`config.mk`:
```
export PLATFORM = asap7
export DESIGN_NAME = var_delay_line_flat
export DESIGN_NICKNAME = d
export VERILOG_FILES = /design/src/rtl/var_delay_pkg.sv /design/src/rtl/var_delay_line_if.sv /design/src/rtl/var_delay_tap.sv /design/src/rtl/var_delay_line.sv /design/src/flat_wrapper.sv
export SDC_FILE = /design/constraint.sdc
export NUM_CORES = 1
export LEC_CHECK = 0
export BUFFER_PORTS_ARGS = -buffer_cell BUFx2_ASAP7_75t_R
export CAP_MARGIN = 20
export CORE_ASPECT_RATIO = 0.8
export CORE_UTILIZATION = 30
export CORNER = WC
export DETAILED_ROUTE_END_ITERATION = 7
export PLACE_DENSITY = 0.51
export RECOVER_POWER = 100
export SETUP_SLACK_MARGIN = 20.0
export SYNTH_ARGS = -nofsm -noshare
export SYNTH_HDL_FRONTEND = slang
export SYNTH_SLANG_ARGS = --single-unit
```
`constraint.sdc`:
```
# times in ps, capacitances in fF
create_clock -name clk -period 1090 [get_ports clk]
set_clock_uncertainty 10 [all_clocks]
set_input_delay 218 -clock clk [delete_from_list [all_inputs] [get_ports clk]]
set_output_delay 218 -clock clk [all_outputs]
set_load 2 [all_outputs]
```
`src/rtl/var_delay_pkg.sv`:
```
// Shared types for the variable delay line: request kinds, safe-update FSM
// states and the length-width helper.
package var_delay_pkg;

    typedef enum logic [1:0] {
        REQ_NONE,
        REQ_SET,
        REQ_INC,
        REQ_DEC
    } req_kind_t;

    typedef enum logic {
        ST_RUN,
        ST_PEND
    } state_t;

    // Bits needed to hold every value 0..max_val inclusive.
    function automatic int len_width(input int max_val);
        return (max_val < 1) ? 1 : $clog2(max_val + 1);
    endfunction

endpackage

```
`src/rtl/var_delay_line_if.sv`:
```
// Bundle between the SPI-side drivers and the variable delay line.
interface var_delay_line_if
    import var_delay_pkg::*;
#(
    parameter int WIDTH = 1,
    parameter int DEPTH = 15
);
    localparam int LEN_W = len_width(DEPTH);

    // Handshake: inc_pulse, dec_pulse and set_valid are single-cycle strobes
    // sampled on every rising clk edge. There is no ready; a request is always
    // accepted in the cycle it is presented and either applied at that edge or
    // folded into the pending target.
    logic [WIDTH-1:0] in_sig;
    logic             inc_pulse;
    logic             dec_pulse;
    logic             set_valid;
    logic [LEN_W-1:0] set_len;
    logic [WIDTH-1:0] out_sig;
    logic [LEN_W-1:0] len_o;
    logic             pending_o;
    state_t           state_dbg;

    modport master (
        output in_sig,
        output inc_pulse,
        output dec_pulse,
        output set_valid,
        output set_len,
        input  out_sig,
        input  len_o,
        input  pending_o,
        input  state_dbg
    );

    modport slave (
        input  in_sig,
        input  inc_pulse,
        input  dec_pulse,
        input  set_valid,
        input  set_len,
        output out_sig,
        output len_o,
        output pending_o,
        output state_dbg
    );

endinterface

```
`src/rtl/var_delay_tap.sv`:
```
// One channel of the delay line: a DEPTH-stage shift register that always
// shifts, plus a mux selecting stage len-1 (or the live input when len is 0).
module var_delay_tap #(
    parameter int DEPTH = 15,
    parameter int LEN_W = 4
) (
    input  logic             clk,
    input  logic             rst,
    input  logic             d,
    input  logic [LEN_W-1:0] len,
    output logic             q
);

    logic [DEPTH-1:0] pipe;

    if (DEPTH == 1) begin : g_one
        always_ff @(posedge clk) begin
            if (rst) begin
                pipe <= '0;
            end else begin
                pipe <= d;
            end
        end
    end else begin : g_many
        always_ff @(posedge clk) begin
            if (rst) begin
                pipe <= '0;
            end else begin
                pipe <= {pipe[DEPTH-2:0], d};
            end
        end
    end

    // Stage i holds the input from i+1 cycles ago, so len selects stage len-1.
    always_comb begin
        q = d;
        for (int i = 0; i < DEPTH; i++) begin
            if (len == LEN_W'(i + 1)) begin
                q = pipe[i];
            end
        end
    end

endmodule

```
`src/rtl/var_delay_line.sv`:
```
// Multi-channel variable delay line with inc/dec/set length control.
// Define VAR_DELAY_SAFE_UPDATE_EN to defer length changes until IDLE_CH idles.
module var_delay_line
    import var_delay_pkg::*;
#(
    parameter int WIDTH      = 1,
    parameter int DEPTH      = 15,
    parameter bit WRAP       = 1'b1,
    parameter int IDLE_CH    = 0,
    parameter bit IDLE_LEVEL = 1'b1,
    parameter int IDLE_CYC   = DEPTH
) (
    input logic             clk,
    input logic             rst,
    var_delay_line_if.slave bus
);

    localparam int               LEN_W   = len_width(DEPTH);
    localparam logic [LEN_W-1:0] MAX_LEN = LEN_W'(DEPTH);

    logic [LEN_W-1:0] len_q;
    logic [LEN_W-1:0] base_len;
    logic [LEN_W-1:0] resolved_len;
    logic [WIDTH-1:0] out_bits;
    req_kind_t        req_kind;
    logic             req_valid;

    // Absolute load wins; opposing inc and dec in one cycle cancel.
    always_comb begin
        req_kind = REQ_NONE;
        if (bus.set_valid) begin
            req_kind = REQ_SET;
        end else if (bus.inc_pulse && !bus.dec_pulse) begin
            req_kind = REQ_INC;
        end else if (bus.dec_pulse && !bus.inc_pulse) begin
            req_kind = REQ_DEC;
        end
    end

    assign req_valid = (req_kind != REQ_NONE);

    always_comb begin
        resolved_len = base_len;
        case (req_kind)
            REQ_SET: begin
                resolved_len = (bus.set_len > MAX_LEN) ? MAX_LEN : bus.set_len;
            end
            REQ_INC: begin
                if (base_len >= MAX_LEN) begin
                    resolved_len = WRAP ? '0 : MAX_LEN;
                end else begin
                    resolved_len = base_len + 1'b1;
                end
            end
            REQ_DEC: begin
                if (base_len == '0) begin
                    resolved_len = WRAP ? MAX_LEN : '0;
                end else begin
                    resolved_len = base_len - 1'b1;
                end
            end
            default: begin
                resolved_len = base_len;
            end
        endcase
    end

`ifdef VAR_DELAY_SAFE_UPDATE_EN
    localparam int               CNT_W   = len_width(IDLE_CYC);
    localparam logic [CNT_W-1:0] CNT_MAX = CNT_W'(IDLE_CYC);

    logic [CNT_W-1:0] idle_cnt;
    logic             idle_now;
    state_t           state_q;
    state_t           state_d;
    logic [LEN_W-1:0] target_q;
    logic [LEN_W-1:0] target_d;
    logic [LEN_W-1:0] len_d;

    assign idle_now = (bus.in_sig[IDLE_CH] == IDLE_LEVEL);

    always_ff @(posedge clk) begin
        if (rst) begin
            idle_cnt <= '0;
        end else if (!idle_now) begin
            idle_cnt <= '0;
        end else if (idle_cnt != CNT_MAX) begin
            idle_cnt <= idle_cnt + 1'b1;
        end
    end

    always_ff @(posedge clk) begin
        if (rst) begin
            state_q  <= ST_RUN;
            target_q <= '0;
            len_q    <= '0;
        end else begin
            state_q  <= state_d;
            target_q <= target_d;
            len_q    <= len_d;
        end
    end

    // A request in the same cycle as the idle condition holds off the apply,
    // so the target is always settled for at least one idle edge.
    always_comb begin
        state_d  = state_q;
        target_d = target_q;
        len_d    = len_q;
        case (state_q)
            ST_RUN: begin
                if (req_valid) begin
                    state_d  = ST_PEND;
                    target_d = resolved_len;
                end
            end
            ST_PEND: begin
                if (req_valid) begin
                    target_d = resolved_len;
                end else if (idle_cnt == CNT_MAX) begin
                    state_d = ST_RUN;
                    len_d   = target_q;
                end
            end
            default: begin
                state_d = ST_RUN;
            end
        endcase
    end

    assign base_len      = (state_q == ST_PEND) ? target_q : len_q;
    assign bus.pending_o = (state_q == ST_PEND);
    assign bus.state_dbg = state_q;
`else
    logic unused_idle_cfg;

    always_ff @(posedge clk) begin
        if (rst) begin
            len_q <= '0;
        end else if (req_valid) begin
            len_q <= resolved_len;
        end
    end

    assign base_len        = len_q;
    assign bus.pending_o   = 1'b0;
    assign bus.state_dbg   = ST_RUN;
    assign unused_idle_cfg = IDLE_LEVEL ^ (IDLE_CH < 0) ^ (IDLE_CYC < 1);
`endif

    for (genvar c = 0; c < WIDTH; c++) begin : g_tap
        var_delay_tap #(
            .DEPTH(DEPTH),
            .LEN_W(LEN_W)
        ) u_tap (
            .clk(clk),
            .rst(rst),
            .d  (bus.in_sig[c]),
            .len(len_q),
            .q  (out_bits[c])
        );
    end

    assign bus.out_sig = out_bits;
    assign bus.len_o   = len_q;

endmodule
```
`src/flat_wrapper.sv`:
```
// flat-port wrapper written by rule: the top's interface ports become plain ports
module var_delay_line_flat import var_delay_pkg::*;
#(
    parameter int WIDTH      = 1,
    parameter int DEPTH      = 15,
    parameter bit WRAP       = 1'b1,
    parameter int IDLE_CH    = 0,
    parameter bit IDLE_LEVEL = 1'b1,
    parameter int IDLE_CYC   = DEPTH
)
  (clk, rst, bus_in_sig, bus_inc_pulse, bus_dec_pulse, bus_set_valid, bus_set_len, bus_out_sig, bus_len_o, bus_pending_o, bus_state_dbg);
  var_delay_line_if #(.WIDTH(WIDTH), .DEPTH(DEPTH)) bus_i ();
  input logic clk;
  input logic rst;
  input wire logic [$bits(bus_i.in_sig)-1:0] bus_in_sig;
  input wire logic [$bits(bus_i.inc_pulse)-1:0] bus_inc_pulse;
  input wire logic [$bits(bus_i.dec_pulse)-1:0] bus_dec_pulse;
  input wire logic [$bits(bus_i.set_valid)-1:0] bus_set_valid;
  input wire logic [$bits(bus_i.set_len)-1:0] bus_set_len;
  output wire logic [$bits(bus_i.out_sig)-1:0] bus_out_sig;
  output wire logic [$bits(bus_i.len_o)-1:0] bus_len_o;
  output wire logic [$bits(bus_i.pending_o)-1:0] bus_pending_o;
  output wire logic [$bits(bus_i.state_dbg)-1:0] bus_state_dbg;
  assign bus_i.in_sig = bus_in_sig;
  assign bus_i.inc_pulse = bus_inc_pulse;
  assign bus_i.dec_pulse = bus_dec_pulse;
  assign bus_i.set_valid = bus_set_valid;
  assign bus_i.set_len = bus_set_len;
  assign bus_out_sig = bus_i.out_sig;
  assign bus_len_o = bus_i.len_o;
  assign bus_pending_o = bus_i.pending_o;
  assign bus_state_dbg = bus_i.state_dbg;
  var_delay_line #(.WIDTH(WIDTH), .DEPTH(DEPTH), .WRAP(WRAP), .IDLE_CH(IDLE_CH), .IDLE_LEVEL(IDLE_LEVEL), .IDLE_CYC(IDLE_CYC)) u_core (.clk(clk), .rst(rst), .bus(bus_i));
endmodule
```
=== After elaboration in Yosys (flattened, before gate mapping) ===
Cells that the tools add are included.

* Bits of input ports: 10
* Output and inout bits: 7
* Word-level logic and storage cells: 52
* Bits in registers: 19

* Order comparisons: 1
* Reduce and logical (&&, ||, !) cells: 8
* Equality and inequality tests: 18
* Muxes and demuxes: 21
* $add $sub $neg: 2

{| class="wikitable"
|+ Operators with widths
! operator !! number
|-
| 4-bit equality test, second input constant || 8
|-
| 4-bit by 3-bit equality test with 1-bit output, second input constant || 4
|-
| 1-bit 2-to-1 mux || 15
|-
| 4-bit case mux with 3 select lines || 1
|-
| 4-bit by 2-bit equality test with 1-bit output, second input constant || 2
|-
| 4-bit 2-to-1 mux || 2
|-
| 2-bit 2-to-1 mux || 3
|-
| 4-bit by 1-bit adder with 4-bit output, second input constant || 1
|-
| 2-bit equality test, second input constant || 2
|-
| 4-bit by 1-bit equality test with 1-bit output, second input constant || 1
|-
| 4-bit greater-or-equal comparator, second input constant || 1
|-
| 4-bit zero test || 1
|-
| 4-bit by 1-bit subtractor with 4-bit output, second input constant || 1
|-
| 3-bit nonzero test || 1
|-
| 2-bit by 1-bit equality test with 1-bit output, second input constant || 1
|-
| 1-bit logical AND || 2
|-
| 1-bit zero test || 2
|-
| 2-bit AND reduction || 1
|-
| 2-bit nonzero test || 1
|}

=== Longest topological paths before layout ===
Gate-level depths: netlist of the first run.

* Word-level depth: 16
* Depth in mapped cells: 9
* Gate-level depth less buffers: 7

=== Modules after synthesis ===
From an unflattened synthesis of the first run, not the netlist that was laid out.

* Cell total of the unflattened synthesis: 125
* Area, all modules: 15.892 um^2

{| class="wikitable"
|+ By module, submodules not included
! module !! seq. area each (um^2) !! area an instance (um^2) !! cells each !! times used
|-
| var_delay_tap || 4.374 || 10.818 || 84 || 1
|-
| var_delay_line || 1.166 || 5.074 || 41 || 1
|}

=== Worst setup path after synthesis of the first run ===
Ideal clock, no wire load.

* Path kind: in2out
* Start: input port bus_in_sig
* End: output port bus_out_sig
* Data arrival time: 479.2 ps
* Data required time: 862.0 ps
* Buffers on the path: 1
* Path slack: 382.8 ps
* Stages on the path: 8
* Cells stage by stage: INVx1 -> OAI21x1 -> AND3x1 -> AO32x1 -> OA211x2 -> OR3x1 -> AO32x1 -> BUFx3

* Word-level cells in the longest chain between the ends: 15

{| class="wikitable"
|+ RTL lines
! item !! line !! text
|-
| start: declaration || flat_wrapper.sv:15 || <nowiki>input wire logic [$bits(bus_i.in_sig)-1:0] bus_in_sig;</nowiki>
|-
| 1-bit 2-to-1 mux (15 in series) || var_delay_tap.sv:38 || <nowiki>if (len == LEN_W'(i + 1)) begin</nowiki>
|-
| end: declaration || flat_wrapper.sv:20 || <nowiki>output wire logic [$bits(bus_i.out_sig)-1:0] bus_out_sig;</nowiki>
|}

No other way between the ends.

=== Worst setup path after layout of the first run ===
* Start: register u_core.len_q[1] (netlist: u_core.bus.len_o[1])
* End: output port bus_out_sig

* Word-level cells in the longest chain between the ends: 16
* Elaborated cells between the ends (all ways): 30

{| class="wikitable"
|+ RTL lines
! item !! line !! text
|-
| start: declaration || var_delay_line.sv:21 || <nowiki>logic [LEN_W-1:0] len_q;</nowiki>
|-
| start signal: assignment || var_delay_line.sv:141 || <nowiki>len_q <= resolved_len;</nowiki>
|-
| 4-bit by 1-bit equality test with 1-bit output || var_delay_tap.sv:38 ||
|-
| 1-bit 2-to-1 mux (14 in series) || var_delay_tap.sv:38 ||
|-
| 1-bit 2-to-1 mux (*) || var_delay_tap.sv:38 ||
|}

Mark *: on every way between the ends. The rest lies on a longest branch, timed or not.

==> results by group, run 1 <==
Run status
  – Run status: finished clean

STA
  – Unrepaired setup endpoints after global routing: false
  – Share of the clock period used by the worst path after layout: 78.1%
  – Post-route minimum period: 851 ps
  – Final TNS setup: 0 ps
  – Final max-slew violation count: 0
  – Upper clock frequency limit: ~1.2 GHz
  – Pin slew with the least headroom to its limit: about 150 ps
  – Tightest slew margin relative to the limit: approximately 54%
  – Final setup violation count: 0
  – Hold Violations, Final: 0

CTS
  – Clock-pin slew of the registers on the worst-case setup and hold paths: 54 ps
  – Cts bufs inserted: 3
  – Count of hold-fix buffers inserted at cts: 0
  – Maximum root-to-sink buffer count: 2
  – Sink Count: 19
  – CTS HTree Levels: 1
  – Clock tree from TritonCTS: built
  – Count of cells resized by post-cts repair: 0
  – Clock latency of the later-clocked register in the worst-skew pair: between 60 and 70 ps
  – Clk root buf: BUFx2
  – Setup bufs post-CTS: 0

Floorplanning
  – Effective utilization at floorplan: approximately a third
  – Die Area: 86.1 µm²
  – Placeable core region: approximately 50 µm²
  – Die X-Extent: just over 10 µm
  – Number of rows created at floorplan: 23
  – Die H: 8.50 µm
  – Top-level I/O count: 17

Critical path
  – Critical path peak fanout: 10
  – Max incr delay on CP: 146 ps
  – Top cell by count, worst path: AO32x1
  – Timing endpoint of the critical path: bus_out_sig
  – Reg2Reg Depth: 6
  – Series of cell instances along the critical path: INVx1 -> OR4x1 -> AND3x1 -> AO32x1 -> OA211x2 -> OR3x1 -> AO32x1 -> BUFx2
  – Critical path arrival: roughly 620 ps
  – Capturing element type of the critical path: primary output
  – Register-to-register path setup slack: about 660 ps
  – Worst Setup Start Kind: flip-flop
  – Class of the most critical setup path: flip-flop to primary output
  – Worst EP required: about 860 ps
  – Reg2Reg Capture Point: u_core.bus.len_o[3]
  – Launch instance of the worst register-to-register path: u_core.bus.len_o[3]
  – Critical-path top delay cell: DFFHQNx1
  – Beginning of the critical path: u_core.bus.len_o[1]

Routing
  – Initial DRT Pass Iterations: 4
  – Drt initial violations: 18
  – Via/cell ratio: approximately 5.7
  – Vias after detailed routing: between 1k and 1.5k
  – Post-route ant nets: 0
  – DRC violation count after routing: 0
  – Post-detailed-route wirelength per cell: 1.59 µm
  – DRT Wirelength: between 200 and 300 µm

Cells and area
  – Area added between synthesis and finish: 8.56%
  – Fraction of final layout cells sized beyond drive strength 1: between 20% and 30%
  – Cell area after layout: approximately 17 µm²
  – Top library cells by usage in the layout, fill and taps aside: NOR2x1, DFFHQNx1, BUFx2, INVx1, AND2x2
  – Total inserted antenna cells: 0
  – Net total in the final layout: 144

Place
  – Placer Congestion: 0.472
  – Number of input and output port buffers inserted: 14
  – Estimated wirelength of the detail-placed design: about 210 µm
  – Instance area at placement: between 15 and 20 µm²

Power and ir drop
  – Leakage power summed over all cells: between 150 and 200 nW
  – Peak ir drop on the vdd network: 0.000541 V
  – Pwr dens: about 2200 nW/µm²

Synthesis
  – Top cell type by total area after synthesis: DFFHQNx1
  – Number of unique standard cell types used by synthesis: 29
  – Synth warn: 1
  – Most area-consuming cells after synthesis: DFFHQNx1, NOR2x1, AND2x2, AO32x1, OAI21x1
  – Cell area after technology mapping: about 16 µm²
  – Flip-flop and latch count after synthesis: 19
  – Proportion of synthesized chip area in sequential cells: 35.0%
  – Portion of synthesized cell area occupied by the leading cell type: 35.0%
  – Number of standard cells after synthesis: 124
  – Mean post-synth cell area: around 0.13 µm²

Global route
  – Vias in the first global route: 969
  – Pin count of the biggest net entering global routing: 18
  – First-pass GRT wire length: 468 µm
  – Overall routing resource usage: 4.46%
  – Total grt overflow: 0

Run
  – Max-cap violations: 0

Min path
  – Worst hold path class: flip-flop to flip-flop
## Yosys cell counts
master and number:
DFFHQNx1 19, NOR2x1 18, INVx1 11, AND2x2 9
AO21x1 6, AO32x1 6, OAI21x1 6, AND3x1 5
BUFx2 5, NAND2x1 4, XNOR2x2 4, AO221x1 3
AOI21x1 3, OR3x1 3, OR4x1 3, BUFx12f 2
BUFx6f 2, INVx2 2, OA211x2 2, OA21x2 2
AND2x4 1, AND4x1 1, BUFx3 1, INVx4 1
INVx6 1, NAND2x2 1, NOR2x2 1, OAI22x1 1
TIELOx1 1
## report_power, final
part | internal, mW | leakage (nW) | switching, mW
combinational | 0.00482 | 118 | 0.00435
sequential | 0.0166 | 49.8 | 0.00117
clock | 0.00523 | 7.07 | 0.00520
total | 0.0267 | 174 | 0.0107
## kinds of logic (layout without fill, tap and decap cells)
| logic type | Yosys count | in the layout | synth area share (%) |
|---|---|---|---|
| xor+xnor | 4 | 4 | 4.05 |
| buf+inv | 25 | 33 | 13.1 |
| simple gates | 46 | 46 | 26.9 |
| flops | 19 | 19 | 35.0 |
| other cells | 1 | 2 | 0.276 |
| compound gates | 29 | 29 | 20.8 |
## metrics by stage
stage / utilization (%) / setup slack (ps) / cells / total power [mW] / hold WS [ps]
finish: 34.2 / 239 / 179 / 0.0376 / 63.0
global route: 34.2 / 216 / 179 / 0.0389 / 68.8
CTS: 34.6 / 268 / 179 / 0.0382 / 64.6
detailed placement: 33.8 / 340 / 175 / 0.0282 / 69.1
global placement: 33.8 / 340 / 175 / 0.0282 / 68.5
floorplan: - / 383 / 125 / 0.0278 / 66.2
## sequential cells by signal, summed over array words and instances, names as in the netlist
signal / flops
u_core.bus.len_o: 4
u_core.g_tap.u_tap.pipe: 15
## worst max-delay path, delay by kind of cell, from the launching register on
family / cells / cell delay [ps]
buffers and inverters: 2 / 120
DFF: 1 / 146
and+or+nand+nor: 3 / 143
AOI/OAI and AO/OA: 3 / 141
## layer usage
metal	vias up	GRT usage (%)	wire [µm]	part of all wire, %
M1	427	-	-	-
M2	528	10.5	125	44
M3	48	7.84	125	44
M4	12	1.83	20	7.0
M5	0	1.71	13	4.6
M6	0	0	0	0
M7	-	0	0	0
## worst min path at each step
stage,cells after the start,end,slack [ps],from
2_1_floorplan,1,u_core.g_tap[0].u_tap.pipe[8],66,u_core.g_tap[0].u_tap.pipe[7]
3_3_place_gp,1,u_core.g_tap[0].u_tap.pipe[8],68,u_core.g_tap[0].u_tap.pipe[7]
5_1_grt,1,u_core.g_tap[0].u_tap.pipe[7],69,u_core.g_tap[0].u_tap.pipe[6]
4_1_cts,1,u_core.g_tap[0].u_tap.pipe[7],65,u_core.g_tap[0].u_tap.pipe[6]
6_report,1,u_core.g_tap[0].u_tap.pipe[7],63,u_core.g_tap[0].u_tap.pipe[6]
3_5_place_dp,1,u_core.g_tap[0].u_tap.pipe[8],69,u_core.g_tap[0].u_tap.pipe[7]
## cell type report
class / instances / area (µm²)
Fill cell: 258 / 33.1
Multi-Input combinational cell: 79 / 8.14
Sequential cell: 19 / 5.54
Tap cell: 46 / 1.34
Timing Repair Buffer: 14 / 1.02
Inverter: 15 / 0.656
Clock buffer: 4 / 0.423
Tie cell: 2 / 0.0875
Note: power is estimated with default switching activity, not from simulation.
==> inputs of run 2 (changes only) <==
--- a/config.mk
+++ b/config.mk
@@ -11,7 +11,7 @@
 export CORE_UTILIZATION = 30
 export CORNER = WC
 export DETAILED_ROUTE_END_ITERATION = 7
-export PLACE_DENSITY = 0.51
+export PLACE_DENSITY = 0.53
 export RECOVER_POWER = 100
 export SETUP_SLACK_MARGIN = 20.0
 export SYNTH_ARGS = -nofsm -noshare
==> constraint.sdc (replaced) <==
# times in ps, capacitances in fF
create_clock -name clk -period 760 [get_ports clk]
set_clock_uncertainty 10 [all_clocks]
set_input_delay 152 -clock clk [delete_from_list [all_inputs] [get_ports clk]]
set_output_delay 152 -clock clk [all_outputs]
set_load 2 [all_outputs]
==> run 2 against run 1 <==
  * Core utilization is 0.23 points higher
  * First-iteration DRC count is 130% higher
  * Largest cell class unchanged
  * Critical endpoint unchanged
  * Final cell count unchanged
  * Worst setup slack lost 200 ps
  * Hold slack lost 0.62 ps
  * Cell area increased by 0.68%
  * Count of clock-buffer cells in the layout stayed put
  * Register-to-register slack worse by 290 ps
==> results by group, run 2 (synthesis gave the netlist of run 1 again) <==
Routing
  – Initial DRT Pass Iterations: 3 (-1)
  – Post-route ant nets: 0 (unchanged)
  – DRC violation count after routing: 0 (unchanged)
  – DRT Wirelength: 289 µm (+1.8%)
  – Routed length on M3: 131 µm (+4.8%)
  – Post-detailed-route wirelength per cell: 1.61 µm (+1.8%)
  – Via/cell ratio: 5.93 (+4.5%)
  – Vias after detailed routing: 1061 (+4.5%)
  – Top routing layer in use: M5
  – Wire length on M2: 121 µm (-3.2%)
  – M4 WL post-DR: 23 µm (+15%)
  – Drt initial violations: 42 (+24)

Power and ir drop
  – Switching power total: 0.0153 mW (+43%)
  – Combinational power share: 26.4% (+1.7 points)
  – Sequential Power Share: 51.3% (+3.8 points)
  – Peak ir drop on the vdd network: 0.000777 V (+44%)
  – Share of power burned in the clock network: 22.3% (-5.5 points)
  – Internal: 0.0351 mW (+32%)
  – Switching power share of the total: 30.3% (+1.7 points)
  – Pwr dens: 2920 nW/µm² (+34%)
  – Leakage power summed over all cells: 179 nW (+2.9%)

CTS
  – Clk root buf: BUFx2
  – Clock tree from TritonCTS: built
  – Cts bufs inserted: 3 (unchanged)
  – Clock latency of the later-clocked register in the worst-skew pair: 67 ps (-2 ps)
  – Clock-pin slew of the registers on the worst-case setup and hold paths: 52 ps (-2 ps)
  – Maximum root-to-sink buffer count: 2 (unchanged)
  – CTS HTree Levels: 1 (unchanged)
  – Setup bufs post-CTS: 0 (unchanged)
  – Sink Count: 19 (unchanged)
  – Count of hold-fix buffers inserted at cts: 0 (unchanged)
  – Count of cells resized by post-cts repair: 2 (+2)

STA
  – Final setup violation count: 0 (unchanged)
  – Tightest slew margin relative to the limit: 53.5% (-0.24 points)
  – Pin slew with the least headroom to its limit: 149 ps (+0.770 ps)
  – Hold Violations, Final: 0 (unchanged)
  – Post-route minimum period: between 700 and 800 ps
  – Final TNS setup: 0 ps (unchanged)
  – Share of the clock period used by the worst path after layout: a little over nine tenths
  – Final max-slew violation count: 0 (unchanged)
  – Upper clock frequency limit: roughly 1.4 GHz
  – Unrepaired setup endpoints after global routing: false

Critical path
  – Worst EP required: 598 ps (-264 ps)
  – Class of the most critical setup path: flip-flop to primary output
  – Capturing element type of the critical path: primary output
  – Critical path arrival: 561 ps (-61 ps)
  – Critical path peak fanout: 10 (unchanged)
  – Worst Setup Start Kind: flip-flop

Cells and area
  – Fin util: 34.4% (+0.23 points)
  – Top library cells by usage in the layout, fill and taps aside: NOR2x1, BUFx2, DFFHQNx1, INVx1, AND2x2
  – Number of flip-flops under the largest register name: 15 (unchanged)
  – Register bank with the most flops: u_core.g_tap.u_tap.pipe
  – Total inserted antenna cells: 0 (unchanged)
  – Fraction of final layout cells sized beyond drive strength 1: 33.8% (+6.0 points)
  – Net total in the final layout: 144 (unchanged)
  – Area added between synthesis and finish: 9.29%

Place
  – Placer Congestion: 0.484 (+2.6%)
  – Number of input and output port buffers inserted: 14 (unchanged)
  – Estimated wirelength of the detail-placed design: 221 µm (+4.9%)

Run status
  – Run status: finished clean

Floorplanning
  – Placeable core region: 50.3 µm² (unchanged)
  – Die X-Extent: 10.1 µm (unchanged)
  – Number of rows created at floorplan: 23 (unchanged)
  – Die Area: 86.1 µm² (unchanged)
  – Top-level I/O count: 17 (unchanged)
  – Effective utilization at floorplan: 31.5% (unchanged)
  – Die H: 8.50 µm (unchanged)

Global route
  – First-pass GRT wire length: 470 µm (+0.43%)
  – Overall routing resource usage: 4.42% (-0.043 points)
  – Total grt overflow: 0 (unchanged)
  – Vias in the first global route: 1039 (+7.2%)
  – Pin count of the biggest net entering global routing: 18 (unchanged)

Run
  – Max-cap violations: 0 (unchanged)

Min path
  – Worst hold path class: flip-flop to flip-flop
run 2: power by group through the flow:
stage	combinational [mW]	sequential (mW)	clock, mW
after detailed placement	0.0135	0.0269	0
final	0.0134	0.0260	0.0113
after global placement	0.0134	0.0268	0
after floorplan	0.0146	0.0253	0
after global routing	0.0140	0.0261	0.0122
after CTS	0.0135	0.0259	0.0116
run 2: routing by layer:
metal  vias up  global-route usage [%]
M6           0                       0
M1         427                       -
M4          14                    1.88
M7           -                       0
M3          56                    8.42
M5           0                    1.19
M2         564                    10.0
run 2: worst paths after layout:
path | from | end | slack (ps) | depth (start not counted)
min | u_core.g_tap[0].u_tap.pipe[8] | u_core.g_tap[0].u_tap.pipe[9] | 62 | 1
max reg2reg | u_core.bus.len_o[2] | u_core.bus.len_o[3] | 365 | 6
min reg2reg | u_core.g_tap[0].u_tap.pipe[8] | u_core.g_tap[0].u_tap.pipe[9] | 62 | 1
max | u_core.bus.len_o[2] | bus_out_sig | 37 | 8
run 2: metrics by stage:
| stage | worst slack, ps | hold slack, ps | instance area (µm²) | cells | total power, mW |
|---|---|---|---|---|---|
| 3_3_place_gp | 101 | 70.5 | 17.0 | 175 | 0.0403 |
| 2_1_floorplan | 173 | 66.2 | 15.9 | 125 | 0.0399 |
| 3_5_place_dp | 97.3 | 70.7 | 17.0 | 175 | 0.0404 |
| 6_report | 36.7 | 62.4 | 17.3 | 179 | 0.0506 |
| 4_1_cts | 31.0 | 64.7 | 17.3 | 179 | 0.0510 |
| 5_1_grt | 17.7 | 63.8 | 17.3 | 179 | 0.0523 |
run 2: cell type report:
class | instances | area [µm²]
multi-input combinational | 79 | 8.19
sequential | 19 | 5.58
inverter | 15 | 0.802
tap | 46 | 1.34
timing repair buffer | 14 | 1.02
tie | 2 | 0.0875
clock buffer | 4 | 0.292
fill | 253 | 33.0
run 2: worst max-delay path: stages (launching register included):
cell and delay [ps]:
DFFHQNx1 147, NAND2x2 32, OR4x1 61, AND3x1 31
AO32x1 42, OA211x2 53, OR3x1 43, AO32x1 46
BUFx2 35
==> inputs of run 3 (changes only) <==
--- a/config.mk
+++ b/config.mk
@@ -5,15 +5,18 @@
 export SDC_FILE = /design/constraint.sdc
 export NUM_CORES = 1
 export LEC_CHECK = 0
+export ABC_AREA = 1
 export BUFFER_PORTS_ARGS = -buffer_cell BUFx2_ASAP7_75t_R
 export CAP_MARGIN = 20
 export CORE_ASPECT_RATIO = 0.8
 export CORE_UTILIZATION = 30
 export CORNER = WC
 export DETAILED_ROUTE_END_ITERATION = 7
-export PLACE_DENSITY = 0.53
+export PLACE_DENSITY = 0.52
 export RECOVER_POWER = 100
 export SETUP_SLACK_MARGIN = 20.0
 export SYNTH_ARGS = -nofsm -noshare
 export SYNTH_HDL_FRONTEND = slang
+export SYNTH_HIERARCHICAL = 1
+export SYNTH_MINIMUM_KEEP_SIZE = 0
 export SYNTH_SLANG_ARGS = --single-unit
==> run 3 against run 2 <==
  * Fmax is 0.64% higher
  * Routed wire length is 11% higher
  * Sequential cell count stayed put
  * Largest power group unchanged
==> results by group, run 3 <==
Critical path
  – Critical path peak fanout: 4 (-6)
  – Launch instance of the worst register-to-register path: u_core/bus.len_o[1]
  – Worst EP required: 598 ps (about the same)
  – Class of the most critical setup path: flip-flop to primary output
  – Family with the most delay on the worst path: compound AO/OA/AOI/OAI gates
  – Critical path arrival: 557 ps (-5 ps)
  – Reg2Reg Capture Point: u_core/bus.len_o[2]
  – Critical-path top delay cell: DFFHQNx1
  – Register-to-register path setup slack: 426 ps (+60 ps)
  – Reg2Reg Depth: 7 (+1)
  – Beginning of the critical path: u_core/bus.len_o[3]
  – Series of cell instances along the critical path: INVx1 -> INVx2 -> NAND2x1 -> NOR2x1 -> AOI21x1 -> OAI21x1 -> AOI21x1 -> OAI21x1 -> AOI21x1 -> OAI21x1 -> AOI21x1 -> OAI21x1 -> AOI21x1 -> OAI21x1 -> AOI21x1 -> OAI21x1 -> BUFx2
  – Max incr delay on CP: 86 ps (-61 ps)
  – Capturing element type of the critical path: primary output
  – Buffering stage count on the worst path with inverters included: 3 (+2)
  – Worst Setup Start Kind: flip-flop

Synthesis
  – Flip-flop and latch count after synthesis: 19 (unchanged)
  – Portion of synthesized cell area occupied by the leading cell type: 30.1% (-4.8 points)
  – Number of unique standard cell types used by synthesis: 26 (-10%)
  – Top cell type by total area after synthesis: DFFHQNx1
  – Number of standard cells after synthesis: 155 (+25%)
  – Synth cell count leaders: NOR2x1, DFFHQNx1, NAND2x1
  – Top-count cell post-synth: NOR2x1
  – Proportion of synthesized chip area in sequential cells: 30.1% (-4.8 points)
  – Post-synthesis async set-or-reset flop share: 0% (unchanged)
  – Mean post-synth cell area: 0.119 µm² (-7.2%)
  – Cell area after technology mapping: 18.4 µm² (+16%)
  – Most area-consuming cells after synthesis: DFFHQNx1, NOR2x1, NAND2x1, AOI21x1, OAI21x1
  – Post-synth top flop: DFFHQNx1
  – Synth warn: 34 (+33)

CTS
  – Clock-pin slew of the registers on the worst-case setup and hold paths: 53 ps (about the same)
  – Cts bufs inserted: 3 (unchanged)
  – Count of hold-fix buffers inserted at cts: 0 (unchanged)
  – Sink Count: 19 (unchanged)
  – Clk root buf: BUFx2
  – Maximum root-to-sink buffer count: 2 (unchanged)
  – CTS HTree Levels: 1 (unchanged)
  – Clock tree from TritonCTS: built
  – Clock latency of the later-clocked register in the worst-skew pair: 68 ps (about the same)

Routing
  – DRT Wirelength: 321 µm (+11%)
  – Post-route ant nets: 0 (unchanged)
  – DRC violation count after routing: 0 (unchanged)
  – Vias after detailed routing: 1273 (+20%)
  – Via/cell ratio: 5.46 (-7.8%)
  – Post-detailed-route wirelength per cell: 1.38 µm (-15%)
  – Initial DRT Pass Iterations: 3 (unchanged)
  – Drt initial violations: 6 (-86%)

Power and ir drop
  – Share of power burned in the clock network: 20.7% (-1.6 points)
  – Combinational power share: 35.3% (+8.9 points)
  – Internal: 0.0361 mW (+2.9%)
  – Switching power total: 0.0190 mW (+24%)
  – Peak ir drop on the vdd network: 0.000591 V (-24%)
  – Switching power share of the total: 34.3% (+4.1 points)
  – Pwr dens: 2540 nW/µm² (-13%)
  – Sequential Power Share: 44.0% (-7.3 points)
  – Leakage power summed over all cells: 242 nW (+35%)

Cells and area
  – Number of flip-flops under the largest register name: 15 (unchanged)
  – Register bank with the most flops: u_core/g_tap.u_tap/pipe
  – Most common cell after layout, fill and taps aside: BUFx2
  – Top library cells by usage in the layout, fill and taps aside: BUFx2, NOR2x1, DFFHQNx1, NAND2x1, INVx1
  – Area of the multi-input gates: 11.0 µm² (+34%)
  – Fin util: 37.2% (+2.8 points)
  – Area added between synthesis and finish: 18.8%
  – Non-filler cells, final: 233 (+30%)
  – Net total in the final layout: 194 (+35%)
  – Fraction of final layout cells sized beyond drive strength 1: 33.9% (+0.045 points)
  – Total area of sequential cells: 5.54 µm² (-0.78%)
  – Number of fill cells in the layout: 316 (+25%)
  – Total inserted antenna cells: 0 (unchanged)

Global route
  – Total grt overflow: 0 (unchanged)
  – Vias in the first global route: 1197 (+15%)
  – Pin count of the biggest net entering global routing: 20 (+2)
  – First-pass GRT wire length: 520 µm (+11%)
  – Overall routing resource usage: 4.33% (-0.082 points)

Min path
  – Worst hold path class: flip-flop to flip-flop
  – Worst Hold Endpoint: u_core/g_tap[0].u_tap/pipe[8]
  – Start point of the worst hold path: u_core/g_tap[0].u_tap/pipe[7]
  – Worst hold stages: 1 (unchanged)

Run status
  – Run status: finished clean

Floorplanning
  – Die H: 9.00 µm (+5.9%)
  – Effective utilization at floorplan: 31.3% (-0.18 points)
  – Placeable core region: 58.7 µm² (+17%)
  – Top-level I/O count: 17 (unchanged)
  – Number of rows created at floorplan: 25 (+8.7%)
  – Die X-Extent: 10.8 µm (+6.2%)
  – Die Area: 96.8 µm² (+12%)

STA
  – Minimum setup slack in the final design: 41.3 ps (+4.63 ps)
  – Final max-slew violation count: 0 (unchanged)
  – Post-route minimum period: 719 ps (-4.63 ps)
  – Final setup violation count: 0 (unchanged)
  – Final TNS setup: 0 ps (unchanged)
  – Tightest slew margin relative to the limit: 51.8% (-1.7 points)
  – Unrepaired setup endpoints after global routing: false
  – Upper clock frequency limit: 1.39 GHz (+0.64%)
  – Pin slew with the least headroom to its limit: 154 ps (+5.58 ps)
  – Share of the clock period used by the worst path after layout: 94.6% (-0.61 points)
  – Hold Violations, Final: 0 (unchanged)

Run
  – Max-cap violations: 0 (unchanged)

Place
  – Estimated wirelength of the detail-placed design: 245 µm (+11%)
  – Worst setup slack after placement: 75.8 ps (-21.5 ps)
  – Placer Congestion: 0.545 (+13%)
  – Instance count after placement with tap cells included: 218 (+25%)
  – Number of input and output port buffers inserted: 14 (unchanged)
[run 3: metal layers]
metal | wire length, µm | share of wire, % | vias to the layer above | global-route usage, %
M1 | - | - | 540 | -
M2 | 140 | 44 | 678 | 9.76
M3 | 144 | 45 | 39 | 7.94
M4 | 18 | 5.6 | 16 | 1.88
M5 | 16 | 5.0 | 0 | 1.63
M6 | 0 | 0 | 0 | 0
M7 | 0 | 0 | - | 0
[run 3: timing repair]
item | CTS | global route
resized for setup | 2 | 9
setup buffers | 5 | 6
endpoints found under the setup margin | 1 | 1
pin swaps | 0 | 2
[run 3: final cells by class]
| cell class | count | area share, % |
|---|---|---|
| timing repair buffer | 29 | 10.0 |
| inverter | 24 | 5.87 |
| sequential | 19 | 25.4 |
| tie | 2 | 0.401 |
| multi-input combinational | 105 | 50.3 |
| tap | 50 | 6.68 |
| clock buffer | 4 | 1.34 |
[run 3: through the flow]
stage	total power, mW	area, µm²	hold WS (ps)
after global placement	0.0431	20.5	69.9
after global routing	0.0574	21.8	73.1
after CTS	0.0546	21.2	68.5
after detailed placement	0.0432	20.5	70.1
final	0.0554	21.8	66.5
after floorplan	0.0405	18.4	66.0
[run 3: cells by family (layout without fill, tap and decap cells)]
| group | count (synthesis) | after routing | synth area share (%) |
|---|---|---|---|
| flops | 19 | 19 | 30.1 |
| other cells | 1 | 2 | 0.238 |
| simple gates | 72 | 72 | 39.0 |
| buf+inv | 30 | 57 | 10.5 |
| compound gates | 33 | 33 | 20.1 |
[run 3: worst max-delay path by stage]
stage | end | slack [ps] | cells after the start
2_1_floorplan | bus_out_sig | 89 | 16
3_3_place_gp | bus_out_sig | 82 | 17
3_5_place_dp | bus_out_sig | 76 | 17
4_1_cts | bus_out_sig | 27 | 17
5_1_grt | bus_out_sig | 12 | 17
6_report | bus_out_sig | 41 | 17
[run 3: power groups by stage]
stage	clock, mW	sequential [mW]	combinational, mW
final	0.0115	0.0244	0.0196
after detailed placement	0	0.0254	0.0177
after global routing	0.0124	0.0244	0.0206
after CTS	0.0117	0.0243	0.0185
after global placement	0	0.0254	0.0176
after floorplan	0	0.0257	0.0148
